This design was run with a modified .lib file in place of the original IHP SG13G2 PDK's. Gate delays, capacitances and power were changed (see the excerpt below), so these are not the results of the original IHP SG13G2. The PDK's .lef, .gds and wire RC files are unchanged.

`src/rtl/selection_sort_ctrl.sv`:
```
// Outer-loop controller for in-memory selection sort; drives the Update_J inner counter.
// Optional macro SORT_SIGNED_EN selects a two's-complement element compare.
module selection_sort_ctrl #(
    parameter int SIZE_ADDR = 8,
    parameter int SIZE_DATA = 32
) (
    input  logic                 i_clk,
    input  logic                 i_rst,
    input  logic                 i_start,
    input  logic [SIZE_ADDR-1:0] i_num_elems,
    output logic                 o_j_start,
    output logic                 o_j_en,
    output logic [SIZE_ADDR-1:0] o_value_i,
    input  logic [SIZE_ADDR-1:0] i_value_j,
    input  logic                 i_j_done,
    output logic [SIZE_ADDR-1:0] o_mem_addr,
    output logic                 o_mem_rd,
    input  logic [SIZE_DATA-1:0] i_mem_rdata,
    output logic                 o_mem_we,
    output logic [SIZE_DATA-1:0] o_mem_wdata,
    output logic                 o_busy,
    output logic                 o_done
);

    typedef enum logic [2:0] {
        IDLE,
        LOAD_I,
        WAIT_I,
        SCAN,
        SWAP_A,
        SWAP_B,
        NEXT_I,
        DONE
    } state_t;

    state_t               state_q;
    logic [SIZE_ADDR-1:0] i_q;
    logic [SIZE_ADDR-1:0] r_n_q;
    logic [SIZE_ADDR-1:0] r_min_idx_q;
    logic [SIZE_ADDR-1:0] r_cmp_idx_q;
    logic [SIZE_DATA-1:0] r_min_val_q;
    logic [SIZE_DATA-1:0] r_val_i_q;
    logic                 r_cmp_vld_q;
    logic                 less;

`ifdef SORT_SIGNED_EN
    assign less = $signed(i_mem_rdata) < $signed(r_min_val_q);
`else
    assign less = i_mem_rdata < r_min_val_q;
`endif

    always_ff @(posedge i_clk) begin
        if (i_rst) begin
            state_q     <= IDLE;
            i_q         <= '0;
            r_n_q       <= '0;
            r_min_idx_q <= '0;
            r_cmp_idx_q <= '0;
            r_min_val_q <= '0;
            r_val_i_q   <= '0;
            r_cmp_vld_q <= 1'b0;
        end else begin
            // Read data for the element addressed last cycle arrives now.
            if (r_cmp_vld_q && less) begin
                r_min_val_q <= i_mem_rdata;
                r_min_idx_q <= r_cmp_idx_q;
            end
            case (state_q)
                IDLE: begin
                    if (i_start) begin
                        r_n_q   <= i_num_elems;
                        i_q     <= '0;
                        state_q <= (i_num_elems < SIZE_ADDR'(2)) ? DONE : LOAD_I;
                    end
                end
                LOAD_I: state_q <= WAIT_I;
                WAIT_I: begin
                    r_min_val_q <= i_mem_rdata;
                    r_val_i_q   <= i_mem_rdata;
                    r_min_idx_q <= i_q;
                    state_q     <= SCAN;
                end
                SCAN: begin
                    if (!i_j_done) begin
                        r_cmp_idx_q <= i_value_j;
                        r_cmp_vld_q <= 1'b1;
                    end else begin
                        r_cmp_vld_q <= 1'b0;
                        // One drain cycle lets the last compare settle r_min_idx_q.
                        if (!r_cmp_vld_q)
                            state_q <= (r_min_idx_q == i_q) ? NEXT_I : SWAP_A;
                    end
                end
                SWAP_A: state_q <= SWAP_B;
                SWAP_B: state_q <= NEXT_I;
                NEXT_I: begin
                    if (i_q == r_n_q - SIZE_ADDR'(2)) begin
                        state_q <= DONE;
                    end else begin
                        i_q     <= i_q + SIZE_ADDR'(1);
                        state_q <= LOAD_I;
                    end
                end
                DONE:    state_q <= IDLE;
                default: state_q <= IDLE;
            endcase
        end
    end

    assign o_value_i = i_q;
    assign o_busy    = (state_q != IDLE);
    assign o_done    = (state_q == DONE);
    assign o_j_start = (state_q == WAIT_I);

    // SCAN reads follow the live j value, so these strobes decode state plus Update_J outputs.
    always_comb begin
        o_j_en      = 1'b0;
        o_mem_rd    = 1'b0;
        o_mem_we    = 1'b0;
        o_mem_addr  = '0;
        o_mem_wdata = '0;
        case (state_q)
            LOAD_I: begin
                o_mem_rd   = 1'b1;
                o_mem_addr = i_q;
            end
            SCAN: begin
                if (!i_j_done) begin
                    o_mem_rd   = 1'b1;
                    o_mem_addr = i_value_j;
                    o_j_en     = 1'b1;
                end
            end
            SWAP_A: begin
                o_mem_we    = !i_rst;
                o_mem_addr  = r_min_idx_q;
                o_mem_wdata = r_val_i_q;
            end
            SWAP_B: begin
                o_mem_we    = !i_rst;
                o_mem_addr  = i_q;
                o_mem_wdata = r_min_val_q;
            end
            default: ;
        endcase
    end

endmodule

```
`config.mk`:
```
export PLATFORM = ihp-sg13g2
export DESIGN_NAME = selection_sort_ctrl
export DESIGN_NICKNAME = d
export VERILOG_FILES = /design/src/rtl/selection_sort_ctrl.sv
export SDC_FILE = /design/constraint.sdc
export NUM_CORES = 1
export LEC_CHECK = 0
export BUFFER_PORTS_ARGS = -buffer_cell sg13g2_buf_2
export CELL_PAD_IN_SITES_DETAIL_PLACEMENT = 0
export CELL_PAD_IN_SITES_GLOBAL_PLACEMENT = 2
export CORE_ASPECT_RATIO = 2
export CORE_MARGIN = 20
export CORE_UTILIZATION = 40
export CTS_CLUSTER_SIZE = 5
export DETAILED_ROUTE_END_ITERATION = 10
export GPL_TIMING_DRIVEN = 0
export LIB_FILES = /design/modified/sg13g2_stdcell_typ_1p20V_25C.lib
export PLACE_DENSITY = 0.95
export SLEW_MARGIN = 5
export SYNTH_ARGS = -nofsm -noshare
export SYNTH_HDL_FRONTEND = slang
export SYNTH_SLANG_ARGS = --single-unit
```
`constraint.sdc`:
```
create_clock -name i_clk -period 6.3 [get_ports i_clk]
set_clock_uncertainty 0.05 [all_clocks]
set_input_delay 0.63 -clock i_clk [delete_from_list [all_inputs] [get_ports i_clk]]
set_output_delay 0.63 -clock i_clk [all_outputs]
set_load 0.005 [all_outputs]
```
`ihp-sg13g2_excerpts/config.mk`:
```
# From ihp-sg13g2/config.mk (excerpt)
# A value set with ?= is a default, which the design's own settings replace.
export DONT_USE_CELLS += \
sg13g2_lgcp_1 \
sg13g2_sighold \
sg13g2_slgcp_1 \
sg13g2_dfrbp_2
export MIN_ROUTING_LAYER    ?= Metal2
export MAX_ROUTING_LAYER    ?= Metal5
```
`ihp-sg13g2_excerpts/tech.lef`:
```
# From ihp-sg13g2/lef/sg13g2_tech.lef (excerpt)
LAYER Metal1
  TYPE ROUTING ;
  DIRECTION HORIZONTAL ;
  PITCH 0.42 ;
  WIDTH 0.16 ;
END Metal1
LAYER Metal2
  TYPE ROUTING ;
  DIRECTION VERTICAL ;
  PITCH 0.48 ;
  WIDTH 0.20 ;
END Metal2
LAYER Metal3
  TYPE ROUTING ;
  DIRECTION HORIZONTAL ;
  PITCH 0.42 ;
  WIDTH 0.20 ;
END Metal3
LAYER Metal4
  TYPE ROUTING ;
  DIRECTION VERTICAL ;
  PITCH 0.48 ;
  WIDTH 0.20 ;
END Metal4
LAYER Metal5
  TYPE ROUTING ;
  DIRECTION HORIZONTAL ;
  PITCH 0.42 ;
  WIDTH 0.20 ;
END Metal5
# From ihp-sg13g2/lef/sg13g2_stdcell.lef (excerpt)
SITE CoreSite
  CLASS CORE ;
  SIZE 0.48 BY 3.78 ;
END CoreSite
```
`ihp-sg13g2_excerpts/setRC.tcl`:
```
# From ihp-sg13g2/setRC.tcl (excerpt)
# Resistance in kohm and capacitance in pF, per um of wire. Final timing uses extracted values instead.
set_layer_rc -layer Metal2 -resistance 2.53519E-03 -capacitance 1.69121E-04
set_layer_rc -layer Metal3 -resistance 1.54329E-03 -capacitance 1.82832E-04
set_layer_rc -layer Metal4 -resistance 6.31424E-04 -capacitance 1.66454E-04
set_layer_rc -layer Metal5 -resistance 6.84051E-04 -capacitance 8.57431E-05
set_wire_rc -signal -resistance 2.07259E-03 -capacitance 1.73072E-04
set_wire_rc -clock -resistance 2.48603E-03 -capacitance 1.44812E-04
```
`ihp-sg13g2_excerpts/modified/cells.lib`:
```
/* modified .lib (not the original values) */
/* Excerpt of the modified library that the flow read. It holds, for a selection of cell families,
   the type with the most total area after synthesis of the first run. It also covers part of the
   worst setup path after layout of the first run. Some of that path's arcs have their delay table,
   with only the index points near the path's slews and loads. Of an arc's conditions, only those
   that set its delay on the path are kept. The other tables are samples, cut to their first index
   points. Other cells, attributes and tables are omitted. */
/* /design/modified/sg13g2_stdcell_typ_1p20V_25C.lib (modified) */
library (sg13g2_stdcell_typ_1p20V_25C) {
  delay_model : table_lookup;
  capacitive_load_unit (1,pf);
  leakage_power_unit : "1pW";
  time_unit : "1ns";
  voltage_unit : "1V";
  nom_voltage : 1.2;
  power_lut_template (POWER_7x7ds1) {
    variable_1 : input_transition_time;
    variable_2 : total_output_net_capacitance;
  }
  lu_table_template (TIMING_DELAY_7x7ds1) {
    variable_1 : input_net_transition;
    variable_2 : total_output_net_capacitance;
  }
  power_lut_template (passive_POWER_7x1ds1) {
    variable_1 : input_transition_time;
  }
  cell (sg13g2_a21oi_1) {
    area : 9.072;
    cell_leakage_power : 115.622;
    pin (Y) {
      direction : "output";
      function : "!((A1*A2)+B1)";
      max_capacitance : 0.3;
    }
    pin (A1) {
      direction : "input";
      capacitance : 0.0037674;
    }
    pin (A2) {
      direction : "input";
      capacitance : 0.00381186;
    }
    pin (B1) {
      direction : "input";
      capacitance : 0.00359786;
    }
  }
  cell (sg13g2_a22oi_1) {
    area : 10.8486;
    pin (Y) {
      direction : "output";
      function : "!((A1*A2)+(B1*B2))";
      max_capacitance : 0.3;
      timing () {
        related_pin : "B1";
        timing_sense : negative_unate;
        timing_type : combinational;
        when : "(A1 * !A2)";
        cell_fall (TIMING_DELAY_7x7ds1) {
          index_1 ("0.3294, 0.6408, 1.263");
          index_2 ("0.001, 0.0234");
          values ( \
            "0.171281, 0.425216", \
            "0.217027, 0.560564", \
            "0.276978, 0.760998" \
          );
        }
      }
    }
    pin (A1) {
      direction : "input";
      capacitance : 0.00387951;
    }
    pin (A2) {
      direction : "input";
      capacitance : 0.00386961;
    }
    pin (B1) {
      direction : "input";
      capacitance : 0.00379734;
    }
    pin (B2) {
      direction : "input";
      capacitance : 0.00376924;
    }
  }
  cell (sg13g2_and2_1) {
    area : 9.072;
    cell_leakage_power : 187.15;
    pin (X) {
      direction : "output";
      function : "(A*B)";
      max_capacitance : 0.3;
      timing () {
        related_pin : "A";
        timing_sense : positive_unate;
        timing_type : combinational;
        cell_rise (TIMING_DELAY_7x7ds1) {
          index_1 ("0.0186, 0.0966, 0.174");
          index_2 ("0.001, 0.0234");
          values ( \
            "0.101435, 0.206675", \
            "0.150685, 0.257415", \
            "0.183005, 0.290998" \
          );
        }
      }
    }
    pin (A) {
      direction : "input";
      capacitance : 0.00241543;
    }
    pin (B) {
      direction : "input";
      capacitance : 0.00240931;
    }
  }
  cell (sg13g2_buf_1) {
    area : 7.2576;
    pin (X) {
      direction : "output";
      function : "A";
      max_capacitance : 0.3;
      timing () {
        related_pin : "A";
        timing_sense : positive_unate;
        timing_type : combinational;
        cell_rise (TIMING_DELAY_7x7ds1) {
          index_1 ("0.0186, 0.0966, 0.174, 0.3294");
          index_2 ("0.0234, 0.039, 0.0648");
          values ( \
            "0.182198, 0.251048, 0.364694", \
            "0.23578, 0.304742, 0.41821", \
            "0.269831, 0.338662, 0.452321", \
            "0.320272, 0.388974, 0.502119" \
          );
        }
      }
    }
    pin (A) {
      direction : "input";
      capacitance : 0.00271607;
    }
  }
  cell (sg13g2_buf_2) {
    area : 9.072;
    pin (X) {
      direction : "output";
      function : "A";
      max_capacitance : 0.6;
      timing () {
        related_pin : "A";
        timing_sense : positive_unate;
        timing_type : combinational;
        cell_rise (TIMING_DELAY_7x7ds1) {
          index_1 ("0.0186, 0.0966, 0.174");
          index_2 ("0.001, 0.0468, 0.078");
          values ( \
            "0.0885879, 0.199399, 0.268548", \
            "0.147743, 0.260262, 0.329335", \
            "0.186018, 0.300878, 0.370057" \
          );
        }
      }
    }
    pin (A) {
      direction : "input";
      capacitance : 0.00314311;
    }
  }
  cell (sg13g2_buf_8) {
    area : 23.5872;
    cell_leakage_power : 651.129;
    pin (X) {
      direction : "output";
      function : "A";
      max_capacitance : 2.4;
    }
    pin (A) {
      direction : "input";
      capacitance : 0.0102789;
    }
  }
  cell (sg13g2_dfrbpq_1) {
    area : 48.9888;
    cell_leakage_power : 387.992;
    pin (Q) {
      direction : "output";
      function : "IQ";
      max_capacitance : 0.3;
      timing () {
        related_pin : "CLK";
        timing_sense : non_unate;
        timing_type : rising_edge;
        cell_rise (TIMING_DELAY_7x7ds1) {
          index_1 ("0.0186, 0.0966, 0.174");
          index_2 ("0.001, 0.0234");
          values ( \
            "0.29543, 0.418741", \
            "0.366439, 0.490837", \
            "0.414953, 0.539122" \
          );
        }
      }
    }
    pin (CLK) {
      direction : "input";
      capacitance : 0.00246502;
      internal_power () {
        rise_power (passive_POWER_7x1ds1) {
          index_1 ("0.0186, 0.0966");
          values ( \
            "0.0148027, 0.0142851" \
          );
        }
      }
    }
    pin (D) {
      direction : "input";
      capacitance : 0.00126346;
    }
    pin (RESET_B) {
      direction : "input";
      capacitance : 0.00452713;
    }
    ff (IQ,IQN) {
      clear : "RESET_B'";
      clocked_on : "CLK";
      next_state : "D";
    }
  }
  cell (sg13g2_inv_1) {
    area : 5.4432;
    cell_leakage_power : 68.6735;
    pin (Y) {
      direction : "output";
      function : "!(A)";
      max_capacitance : 0.3;
      timing () {
        related_pin : "A";
        timing_sense : negative_unate;
        timing_type : combinational;
        cell_rise (TIMING_DELAY_7x7ds1) {
          index_1 ("0.0966, 0.174, 0.3294");
          index_2 ("0.001, 0.0234, 0.039");
          values ( \
            "0.0709035, 0.226735, 0.306769", \
            "0.0880376, 0.286633, 0.376002", \
            "0.109381, 0.379295, 0.492017" \
          );
        }
      }
    }
    pin (A) {
      direction : "input";
      capacitance : 0.00283878;
    }
  }
  cell (sg13g2_mux2_1) {
    area : 18.144;
    cell_leakage_power : 283.29;
    pin (X) {
      direction : "output";
      function : "(!S*A0)+(S*A1)";
      max_capacitance : 0.3;
      timing () {
        related_pin : "A0";
        timing_sense : positive_unate;
        timing_type : combinational;
        cell_rise (TIMING_DELAY_7x7ds1) {
          index_1 ("0.0186, 0.0966, 0.174");
          index_2 ("0.001, 0.0234, 0.039");
          values ( \
            "0.119754, 0.2268, 0.294086", \
            "0.173586, 0.281136, 0.348568", \
            "0.210218, 0.319122, 0.386771" \
          );
        }
      }
    }
    pin (A0) {
      direction : "input";
      capacitance : 0.00275274;
    }
    pin (A1) {
      direction : "input";
      capacitance : 0.00285576;
    }
    pin (S) {
      direction : "input";
      capacitance : 0.00499981;
    }
  }
  cell (sg13g2_nand2_1) {
    area : 7.2576;
    cell_leakage_power : 100.745;
    pin (Y) {
      direction : "output";
      function : "!(A*B)";
      max_capacitance : 0.3;
      timing () {
        related_pin : "A";
        timing_sense : negative_unate;
        timing_type : combinational;
        cell_rise (TIMING_DELAY_7x7ds1) {
          index_1 ("0.0186, 0.0966");
          index_2 ("0.001, 0.0234");
          values ( \
            "0.0270344, 0.103364", \
            "0.0520097, 0.15412" \
          );
        }
      }
      internal_power () {
        related_pin : "B";
        rise_power (POWER_7x7ds1) {
          index_1 ("0.0186, 0.0966");
          index_2 ("0.001, 0.0234, 0.039");
          values ( \
            "0.00266623, 0.00286789, 0.00283415", \
            "0.00245771, 0.00268182, 0.00268893" \
          );
        }
      }
    }
    pin (A) {
      direction : "input";
      capacitance : 0.00352083;
    }
    pin (B) {
      direction : "input";
      capacitance : 0.00363331;
    }
  }
  cell (sg13g2_nor2_1) {
    area : 7.2576;
    pin (Y) {
      direction : "output";
      function : "!(A+B)";
      max_capacitance : 0.3;
      timing () {
        related_pin : "A";
        timing_sense : negative_unate;
        timing_type : combinational;
        cell_rise (TIMING_DELAY_7x7ds1) {
          index_1 ("0.174, 0.3294");
          index_2 ("0.0234, 0.039");
          values ( \
            "0.291307, 0.406257", \
            "0.351495, 0.47453" \
          );
        }
      }
    }
    pin (A) {
      direction : "input";
      capacitance : 0.00361841;
    }
    pin (B) {
      direction : "input";
      capacitance : 0.00347368;
    }
  }
  cell (sg13g2_nor2b_1) {
    area : 9.072;
    cell_leakage_power : 182.361;
    pin (Y) {
      direction : "output";
      function : "!(A+!B_N)";
      max_capacitance : 0.3;
      internal_power () {
        related_pin : "B_N";
        rise_power (POWER_7x7ds1) {
          index_1 ("0.0186, 0.0966");
          index_2 ("0.001, 0.0234, 0.039");
          values ( \
            "0.00502072, 0.00521318, 0.00519944", \
            "0.00490607, 0.00515243, 0.00526023" \
          );
        }
      }
    }
    pin (A) {
      direction : "input";
      capacitance : 0.00347894;
    }
    pin (B_N) {
      direction : "input";
      capacitance : 0.00269646;
    }
  }
  cell (sg13g2_o21ai_1) {
    area : 9.072;
    cell_leakage_power : 117.775;
    pin (Y) {
      direction : "output";
      function : "!((A1+A2)*B1)";
      max_capacitance : 0.3;
      timing () {
        related_pin : "A1";
        timing_sense : negative_unate;
        timing_type : combinational;
        cell_rise (TIMING_DELAY_7x7ds1) {
          index_1 ("0.0186, 0.0966");
          index_2 ("0.001, 0.0234, 0.039");
          values ( \
            "0.0882308, 0.295188, 0.436899", \
            "0.12586, 0.337962, 0.480047" \
          );
        }
      }
    }
    pin (A1) {
      direction : "input";
      capacitance : 0.0043493;
    }
    pin (A2) {
      direction : "input";
      capacitance : 0.00430937;
    }
    pin (B1) {
      direction : "input";
      capacitance : 0.00414042;
    }
  }
  cell (sg13g2_or2_1) {
    area : 9.072;
    cell_leakage_power : 99.9586;
    pin (X) {
      direction : "output";
      function : "(A+B)";
      max_capacitance : 0.3;
      timing () {
        related_pin : "A";
        timing_sense : positive_unate;
        timing_type : combinational;
        cell_rise (TIMING_DELAY_7x7ds1) {
          index_1 ("0.0186, 0.0966");
          index_2 ("0.001, 0.0234");
          values ( \
            "0.0648217, 0.140692", \
            "0.10756, 0.184032" \
          );
        }
      }
    }
    pin (A) {
      direction : "input";
      capacitance : 0.00222187;
    }
    pin (B) {
      direction : "input";
      capacitance : 0.00206741;
    }
  }
  cell (sg13g2_tiehi) {
    area : 7.2576;
    cell_leakage_power : 73.7439;
    pin (L_HI) {
      direction : "output";
      function : "1";
    }
  }
  cell (sg13g2_xnor2_1) {
    area : 14.5152;
    cell_leakage_power : 222.034;
    pin (Y) {
      direction : "output";
      function : "!(A^B)";
      max_capacitance : 0.3;
      timing () {
        related_pin : "A";
        timing_sense : non_unate;
        timing_type : combinational;
        cell_rise (TIMING_DELAY_7x7ds1) {
          index_1 ("0.0186, 0.0966, 0.174");
          index_2 ("0.001, 0.0234");
          values ( \
            "0.0636434, 0.218106", \
            "0.0958672, 0.255742", \
            "0.115885, 0.288249" \
          );
        }
      }
    }
    pin (A) {
      direction : "input";
      capacitance : 0.00725211;
    }
    pin (B) {
      direction : "input";
      capacitance : 0.00656392;
    }
  }
}
```
# results with the modified .lib
After elaboration in Yosys (flattened, before gate mapping)
Cells that the tools add are included.

Add/sub/neg operators: 2. Magnitude comparators: 2. Equal/unequal tests: 13. Muxes and demuxes: 21. Bitwise gates (word level): 1. Reductions and logical operators: 12.

Operators with widths (count): 32-bit 2-to-1 mux (2); 32-bit one-hot mux with 2 select lines (1); 8-bit 2-to-1 mux (5); 32-bit less-than comparator (1); 3-bit one-hot mux with 8 select lines (1); 8-bit one-hot mux with 3 select lines (1); 8-bit == test (2); 8-bit one-hot mux with 2 select lines (1); 3-bit 2-to-1 mux (5); 3-bit == test, second input constant (4); 8-bit by 1-bit adder with 8-bit output, second input constant (1); 8-bit by 2-bit less-than comparator with 1-bit output, second input constant (1); 2-bit inequality test, second input constant (4); 8-bit by 2-bit subtractor with 8-bit output, second input constant (1); 3-bit by 2-bit == test with 1-bit output, second input constant (2); 3-bit AND reduction (2); 2-bit AND reduction (2); 2-bit nonzero test (2); 2-bit OR reduction (2); 3-bit by 1-bit == test with 1-bit output, second input constant (1); 3-bit logical NOT (1); 1-bit 2-to-1 mux (3); 3-bit nonzero test (1); 2-bit 2-to-1 mux (1); 4 further kinds (4).

Bits in registers: 100. Bits of input ports: 52. Output and inout port bits: 54. Word-level logic and storage cells: 59.

Depth between registers and ports, before layout
Gate-level depths: netlist of the first run.

Word-level depth: 5. Mapped depth: 11. Mapped depth without buffers: 8.

Least setup slack after synthesis of the first run
OpenSTA, ideal clock, no wires.

Kind: input-to-reg. Start: in i_mem_rdata[19]. End: reg r_min_val_q[11]. Setup time: 241 ps. Arrival: 2773 ps. Data required time: 6009 ps. Setup slack: 3235 ps. Stages on the path: 10. Buffers on the path: 2. Cell sequence: nor2b_2 nor4_2 and4_1 nand3_1 a21o_1 a21o_2 buf_8 a21oi_2 buf_8 mux2_1.

Cells in the longest elaborated chain, start to end: 3.

Ends and longest elaborated chain: start: declaration (line 18) `input logic [SIZE_DATA-1:0] i_mem_rdata,`; 32-bit less-than comparator (line 49) `assign less = i_mem_rdata < r_min_val_q;`; 1-bit logical AND (line 64) `if (r_cmp_vld_q && less) begin`; 2-bit nonzero test (no source line); end signal: assignment (line 65) `r_min_val_q <= i_mem_rdata;`; end signal: assignment (line 78) `r_min_val_q <= i_mem_rdata;`; end: declaration (line 41) `logic [SIZE_DATA-1:0] r_min_val_q;`.

No other way between the ends. A chain may end at the register's enable or synchronous reset.

Worst setup path after layout of the first run
Start: reg state_q[0]. End: out o_mem_wdata[29].

Cells in the longest elaborated chain, start to end: 2. Elaborated cells between the ends (all ways): 3. Classes of those cells: eq/ne: 2; mux: 1.

Ends and longest elaborated chain: start: declaration (line 36) `state_t state_q;`; start signal: assignment (line 73) `state_q <= (i_num_elems < SIZE_ADDR'(2)) ? DONE : LOAD_I;`; start signal: assignment (line 91) `state_q <= (r_min_idx_q == i_q) ? NEXT_I : SWAP_A;`; 3-bit == test (line 122) `case (state_q)`; 32-bit one-hot mux with 2 select lines (*) (line 122); end: declaration (line 20) `output logic [SIZE_DATA-1:0] o_mem_wdata,`.

Mark *: on every way between the ends. The rest lies on a longest branch, timed or not.

The excerpt's cells in the synthesized netlist of the first run
Cells by type: dfrbpq_1 (count 100, area of all instances 4898.9 sq um); nand2_1 (count 116, area of all instances 841.9 sq um); nor2b_1 (count 65, area of all instances 589.7 sq um); a21oi_1 (count 64, area of all instances 580.6 sq um); mux2_1 (count 31, area of all instances 562.5 sq um); a22oi_1 (count 44, area of all instances 477.3 sq um); inv_1 (count 56, area of all instances 304.8 sq um); xnor2_1 (count 20, area of all instances 290.3 sq um); buf_8 (count 12, area of all instances 283.0 sq um); buf_1 (count 38, area of all instances 275.8 sq um); o21ai_1 (count 29, area of all instances 263.1 sq um); nor2_1 (count 33, area of all instances 239.5 sq um); and2_1 (count 7, area of all instances 63.5 sq um); or2_1 (count 5, area of all instances 45.4 sq um); buf_2 (count 3, area of all instances 27.2 sq um); tiehi (count 1, area of all instances 7.3 sq um); other types (25) (count 122, area of all instances 1440.6 sq um); all cells (count 746, area of all instances 11191.4 sq um).

Cell delays on the worst setup path of the routed design of the first run
With extracted wires. A load is pins plus wire; the timer also models wire resistance, so a delay can differ from the table's value at that load.

Kind: reg-to-output. Launch clock arrival: 0.5552 ns.

Arc by arc: dfrbpq_1 (arc CLK->Q, edges rise->rise, input wire delay 0.0000 ns, input slew 0.0564 ns, load 0.0042 pF, cell delay 0.3472 ns); buf_2 (arc A->X, edges rise->rise, input wire delay 0.0000 ns, input slew 0.0537 ns, load 0.0152 pF, cell delay 0.1497 ns); buf_1 (arc A->X, edges rise->rise, input wire delay 0.0000 ns, input slew 0.0668 ns, load 0.0375 pF, cell delay 0.2774 ns); inv_1 (arc A->Y, edges rise->fall, input wire delay 0.0002 ns, input slew 0.2498 ns, load 0.0210 pF, cell delay 0.2915 ns); buf_1 (arc A->X, edges fall->fall, input wire delay 0.0001 ns, input slew 0.2328 ns, load 0.0474 pF, cell delay 0.3611 ns); nor2_1 (arc A->Y, edges fall->rise, input wire delay 0.0000 ns, input slew 0.2407 ns, load 0.0264 pF, cell delay 0.3393 ns); buf_1 (arc A->X, edges rise->rise, input wire delay 0.0005 ns, input slew 0.3068 ns, load 0.0313 pF, cell delay 0.3471 ns); buf_1 (arc A->X, edges rise->rise, input wire delay 0.0004 ns, input slew 0.2126 ns, load 0.0609 pF, cell delay 0.4464 ns); a22oi_1 (arc B1->Y, edges rise->fall, input wire delay 0.0014 ns, input slew 0.3986 ns, load 0.0114 pF, cell delay 0.3083 ns); inv_1 (arc A->Y, edges fall->rise, input wire delay 0.0002 ns, input slew 0.2296 ns, load 0.0040 pF, cell delay 0.1262 ns); buf_2 (arc A->X, edges rise->rise, input wire delay 0.0000 ns, input slew 0.1040 ns, load 0.0093 pF, cell delay 0.1718 ns).

Arrival: 3.7243 ns. Data required time: 5.6200 ns. Setup slack: 1.8957 ns.

# results with the modified .lib
==> impl_metrics.env, run 1 <==
export IMPL_status="finished with violations"
export IMPL_violations="max-fanout violations"
export IMPL_cts_hold_buffers_added=0
export IMPL_drtIter0Drc=384
export IMPL_grt_util_all_layers_pct=8.72
export IMPL_hp_class="in2reg"
export IMPL_routed_wl_mm=27.8
export IMPL_clock_sinks=100
export IMPL_ys_ff_latch=100
export IMPL_metal2Wirelength_mm=16.1
export IMPL_clkSlewWorstSetupHoldPaths_ns=0.06
export IMPL_fmax_mhz=227
export IMPL_ir_worst_vdd_mv=3.50
export IMPL_hold_viol_final=0
export IMPL_critPathCaptureType="output port"
export IMPL_core_area_sq_um=27200
export IMPL_arrival_ns=3.72
export IMPL_yosysTopAreaCell="dfrbpq_1"
export IMPL_p_leak_nw=1060
export IMPL_cts_inserted_buffers=17
export IMPL_num_vias=5759
export IMPL_setup_tns_final_ns=0
export IMPL_vias_per_cell=5.63
export IMPL_fp_dieH_microns=277
export IMPL_antenna_found_initial=0
export IMPL_required_ns=5.62
export IMPL_finalSetupViolations=0
export IMPL_power_mw=2.14
export IMPL_rows=61
export IMPL_path_cells="buf_2 -> buf_1 -> inv_1 -> buf_1 -> nor2_1 -> buf_1 -> buf_1 -> a22oi_1 -> inv_1 -> buf_2"
export IMPL_synth_cell_type_count=41
export IMPL_wl_metal3_mm=10.6
export IMPL_firstDrtPassIters=5
export IMPL_synth_area_leaders="dfrbpq_1, nand2_1, nor2b_1"
export IMPL_ys_dominant_reg_cell="dfrbpq_1"
export IMPL_max_slew_margin_pct=73.5
export IMPL_ys_seq_area_share_pct=43.8
export IMPL_path_max_fanout=8
export IMPL_metal4_length_mm=1.08
export IMPL_drtAntennaViolNets=0
export IMPL_startpoint_type="flop"
export IMPL_cap_violations=0
export IMPL_hpwl_mm=22.8
export IMPL_power_density_nw_per_um2=153
export IMPL_drive_gt1_share_pct=15.3
export IMPL_crit_family="buffers and inverters"
export IMPL_wl_per_cell_microns=27.1
export IMPL_yosysWarnings=1
export IMPL_grt_max_degree=17
export IMPL_n_antenna_cell=0
export IMPL_nets=1065
export IMPL_dieArea_sq_um=43800
export IMPL_postLayoutSetupSlackWorst_ns=1.90
export IMPL_grt_pass1_vias=5744
export IMPL_die_width_microns=158
export IMPL_yosysMostFrequentCell="nand2_1"
export IMPL_dp_worst_setup_slack_ns=1.78
export IMPL_worstMarginPinSlew_ns=0.664
export IMPL_fin_util_pct=51.5
export IMPL_cts_buffer_depth=2
export IMPL_root_buffer="buf_8"
export IMPL_cts_htree_levels=4
export IMPL_min_period_ns=4.40
export IMPL_slowest_stage="buf_1"
export IMPL_syn_area_sq_um=11200
export IMPL_area_growth_pct=25.2
export IMPL_slowest_delay_ns=0.45
export IMPL_io_buffers=104
export IMPL_ys_top_cells_by_count="nand2_1, dfrbpq_1, nor2b_1, a21oi_1, inv_1"
export IMPL_fanout_violations=1
export IMPL_drv_slew=0
export IMPL_path_common_cell="buf_1"
export IMPL_synth_top_area_share_pct=43.8
export IMPL_clk_latency_ns=0.56
export IMPL_placed_cell_area_sq_um=13200
export IMPL_tapCellCount=0
export IMPL_grt_pass1_wl_mm=41.5
export IMPL_fin_crit_sh_pct=69.9
export IMPL_ctsResizeCount=0
export IMPL_grt_overflow_total=0
export IMPL_critical_path_buf_inv_count=8
export IMPL_place_congestion=0.513
export IMPL_postLayoutCellArea_sq_um=14000
export IMPL_postCtsSetupBuffers=0
export IMPL_n_fill_cell=1714
export IMPL_drc=0
export IMPL_avgSynthCellArea_sq_um=15.0
export IMPL_cts_tree="built"
export IMPL_rsz0062_at_grt="false"
export IMPL_io_pins=106
export IMPL_netlist_instances=746
export IMPL_path_class="reg2out"
export IMPL_start_util_pct=41.1
## worst reg2reg max path, delay by kind of cell, from the launching register on
family | cells | stage delay [ns]
AND/OR/NAND/NOR | 2 | 0.54
flip-flops | 1 | 0.49
multiplexers | 1 | 0.39
buffers and inverters | 4 | 1.13
XOR/XNOR | 1 | 0.19
AO/OA/AOI/OAI | 4 | 1.18
## stage by stage
stage	hold WS [ns]	cells
floorplan	0.479	845
global placement	0.503	949
detailed placement	0.513	994
CTS	0.286	1023
global route	0.267	1023
finish	0.322	1023
## flip-flops by register name, indices dropped and copies added (netlist names)
register,count
r_cmp_idx_q,8
o_value_i,8
r_cmp_vld_q,1
r_val_i_q,32
state_q,3
r_min_val_q,32
r_n_q,8
r_min_idx_q,8
## power by group
group / internal (mW) / total, mW / switching [mW]
combinational: 0.129 / 0.287 / 0.158
sequential: 1.25 / 1.28 / 0.0317
clock: 0.365 / 0.576 / 0.210
total: 1.74 / 2.14 / 0.400
## cells by family after synthesis
logic type	count (synthesis)	share of synthesized area (%)
AO/OA/AOI/OAI	156	14.2
XOR/XNOR	27	3.50
buffers and inverters	115	8.75
flip-flops	100	43.8
multiplexers	33	5.38
other	1	0.0648
AND/OR/NAND/NOR	314	24.3
## layer usage
metal   global-route usage, %  vias to the layer above  share of wire (%)
Metal5                      0                        -              0.036
Metal4                  0.414                        2                3.9
Metal3                   11.8                      138                 38
Metal2                   23.8                     2575                 58
Metal1                      -                     3044                  -
## cell type report
cell class                 instances  area (sq um)  area share (%)
inverter                          61           348            2.49
sequential                       100          4900            34.9
buffer                            54           631            4.50
multi-input combinational        530          5310            37.9
tie                              100           726            5.18
clock buffer                      29           836            5.97
timing repair buffer             149          1270            9.06
## final timing paths
kind / from / end / slack (ns) / cells past startpoint
max: state_q[0] / o_mem_wdata[29] / 1.90 / 10
min reg2reg: r_val_i_q[3] / r_val_i_q[3] / 0.54 / 2
max reg2reg: r_min_val_q[15] / r_min_val_q[21] / 2.11 / 12
min: i_num_elems[0] / r_n_q[0] / 0.32 / 3
## layout by cell type (no fill, tap or decap), drive strengths merged
cell / count
nor4: 14
and4: 5
inv: 61
xor2: 7
nor3: 15
dfrbpq: 100
xnor2: 20
buf: 232
and2: 7
nand2: 116
nand3b: 3
nand3: 12
nor2: 34
nor2b: 69
a21oi: 65
nand4: 4
o21ai: 29
or2: 5
nand2b: 26
or3: 1
and3: 1
a221oi: 15
a21o: 3
tiehi: 100
mux2: 33
a22oi: 44
or4: 2
Note: power is estimated with default switching activity, not from simulation.
==> inputs of run 2 (changes only) <==
--- a/config.mk
+++ b/config.mk
@@ -10,12 +10,12 @@
 export CELL_PAD_IN_SITES_GLOBAL_PLACEMENT = 2
 export CORE_ASPECT_RATIO = 2
 export CORE_MARGIN = 20
-export CORE_UTILIZATION = 40
+export CORE_UTILIZATION = 37
 export CTS_CLUSTER_SIZE = 5
 export DETAILED_ROUTE_END_ITERATION = 10
 export GPL_TIMING_DRIVEN = 0
 export LIB_FILES = /design/modified/sg13g2_stdcell_typ_1p20V_25C.lib
-export PLACE_DENSITY = 0.95
+export PLACE_DENSITY = 0.9
 export SLEW_MARGIN = 5
 export SYNTH_ARGS = -nofsm -noshare
 export SYNTH_HDL_FRONTEND = slang
==> constraint.sdc (replaced) <==
create_clock -name i_clk -period 4.4 [get_ports i_clk]
set_clock_uncertainty 0.05 [all_clocks]
set_input_delay 0.44 -clock i_clk [delete_from_list [all_inputs] [get_ports i_clk]]
set_output_delay 0.44 -clock i_clk [all_outputs]
set_load 0.005 [all_outputs]
# results with the modified .lib
==> impl_metrics.env, run 2 (synthesized netlist as in run 1, its figures left out) <==
export IMPL_drive_gt1_share_pct=15.7
export IMPL_postLayoutCellArea_sq_um=14000
export IMPL_grt_pass1_wl_mm=42.5
export IMPL_fanout_violations=1
export IMPL_root_buffer="buf_8"
export IMPL_setup_tns_final_ns=0
export IMPL_pwr_share_clk_pct=27.0
export IMPL_slowest_delay_ns=0.46
export IMPL_crit_family="buffers and inverters"
export IMPL_drv_slew=0
export IMPL_clkSlewWorstSetupHoldPaths_ns=0.06
export IMPL_clock_sinks=100
export IMPL_n_antenna_cell=0
export IMPL_cap_violations=0
export IMPL_drc=0
export IMPL_critical_path_buf_inv_count=6
export IMPL_grt_pass1_vias=5842
export IMPL_io_buffers=104
export IMPL_grt_overflow_total=0
export IMPL_ir_worst_vdd_mv=6.48
export IMPL_status="finished with violations"
export IMPL_die_width_microns=163
export IMPL_wl_per_cell_microns=27.9
export IMPL_antenna_found_initial=0
export IMPL_reg_top3="r_min_val_q: 32 flops, r_val_i_q: 32 flops"
export IMPL_nets=1066
export IMPL_multi_input_area_sq_um=5310
export IMPL_p_leak_nw=1250
export IMPL_cts_inserted_buffers=17
export IMPL_io_pins=106
export IMPL_required_ns=4.68
export IMPL_hpwl_mm=23.5
export IMPL_path_common_cell="buf_8"
export IMPL_slowest_stage="dfrbpq_1"
export IMPL_dieArea_sq_um=46600
export IMPL_cts_htree_levels=4
export IMPL_core_area_sq_um=29600
export IMPL_area_growth_pct=25.5
export IMPL_max_slew_margin_pct=75.1
export IMPL_firstDrtPassIters=4
export IMPL_power_share_switching_pct=18.9
export IMPL_start_util_pct=37.8
export IMPL_clk_latency_ns=0.56
export IMPL_hp_class="in2reg"
export IMPL_worstMarginPinSlew_ns=0.623
export IMPL_path_cells="inv_1 -> a221oi_1 -> a221oi_1 -> a21oi_1 -> and4_1 -> a21o_2 -> buf_8 -> buf_1 -> a21oi_2 -> buf_8 -> buf_8 -> buf_1 -> mux2_1"
export IMPL_drtAntennaViolNets=0
export IMPL_vias_per_cell=5.67
export IMPL_tapCellCount=0
export IMPL_cts_tree="built"
export IMPL_rsz0062_at_grt="false"
export IMPL_fmax_mhz=244
export IMPL_arrival_ns=4.38
export IMPL_power_density_nw_per_um2=219
export IMPL_min_period_ns=4.10
export IMPL_p_int_mw=2.49
export IMPL_critPathCaptureType="flop"
export IMPL_routed_wl_mm=28.5
export IMPL_place_congestion=0.503
export IMPL_num_vias=5808
export IMPL_holdWs_ns=0.136
export IMPL_combPwrFrac_pct=13.5
export IMPL_cts_buffer_depth=2
export IMPL_stdcell_count=1024
export IMPL_fin_crit_sh_pct=93.2
export IMPL_layout_commonest_cell="nand2_1"
export IMPL_placed_cell_area_sq_um=13200
export IMPL_pwr_share_seq_pct=59.5
export IMPL_path_max_fanout=8
export IMPL_grt_util_all_layers_pct=8.40
export IMPL_grt_max_degree=17
export IMPL_final_cell_mix="nand2_1, buf_2, dfrbpq_1, tiehi, buf_1"
export IMPL_violations="max-fanout violations"
export IMPL_startpoint_type="flop"
export IMPL_fp_dieH_microns=286
export IMPL_ff_latch_area_sq_um=4900
export IMPL_hold_viol_final=0
export IMPL_path_class="reg2reg"
export IMPL_drtIter0Drc=354
export IMPL_place_inst=994
export IMPL_n_fill_cell=1879
export IMPL_rows=64
export IMPL_p_sw_uw=583
export IMPL_finalSetupViolations=0
[run 2: routing by layer]
layer | wire, microns | global-route usage, % | share of wire, % | up-vias
Metal2 | 16700 | 23.9 | 58 | 2608
Metal1 | - | - | - | 3035
Metal5 | 0 | 0 | 0 | -
Metal4 | 1140 | 0.0778 | 4.0 | 0
Metal3 | 10700 | 11.1 | 38 | 165
[run 2: worst reg2reg max path: stages (launching register included)]
cell	delay, ns
dfrbpq_1	0.46
inv_1	0.17
a221oi_1	0.32
a221oi_1	0.16
a21oi_1	0.32
and4_1	0.37
a21o_2	0.25
buf_8	0.14
buf_1	0.31
a21oi_2	0.26
buf_8	0.23
buf_8	0.14
buf_1	0.35
mux2_1	0.32
[run 2: final cells by class]
cell class	count	share of cell area, %
Sequential cell	100	34.9
Multi-Input combinational cell	530	37.8
Buffer	54	4.49
Inverter	61	2.48
Tie cell	100	5.17
Clock buffer	29	5.95
Timing Repair Buffer	150	9.23
[run 2: worst paths after layout]
check | from | end | slack (ns) | depth (start not counted)
setup / recovery | r_min_val_q[14] | r_min_val_q[15] | 0.30 | 13
hold / removal | i_num_elems[7] | r_n_q[7] | 0.14 | 3
setup reg to reg | r_min_val_q[14] | r_min_val_q[15] | 0.30 | 13
hold reg to reg | r_n_q[5] | r_n_q[5] | 0.53 | 2
[run 2: per-stage QoR]
step	util, %	worst slack [ns]	power (mW)
after floorplan	-	1.53	2.14
after global placement	43.4	0.995	2.25
after detailed placement	44.5	0.122	2.27
after CTS	47.3	0.0580	3.09
after global routing	47.4	0.0865	3.17
final	47.4	0.300	3.08
[run 2: power groups by stage]
stage	logic [mW]	clock network [mW]	registers, mW
floorplan	0.287	0	1.85
global placement	0.386	0	1.86
detailed placement	0.413	0	1.86
CTS	0.414	0.846	1.83
global route	0.456	0.881	1.84
finish	0.416	0.831	1.83
[run 2: what timing repair did]
| item | CTS | global route |
|---|---|---|
| resized for setup | 0 | 3 |
| setup buffers | 0 | 1 |
| setup endpoints to repair | 0 | 32 |
| hold buffers | 0 | 0 |
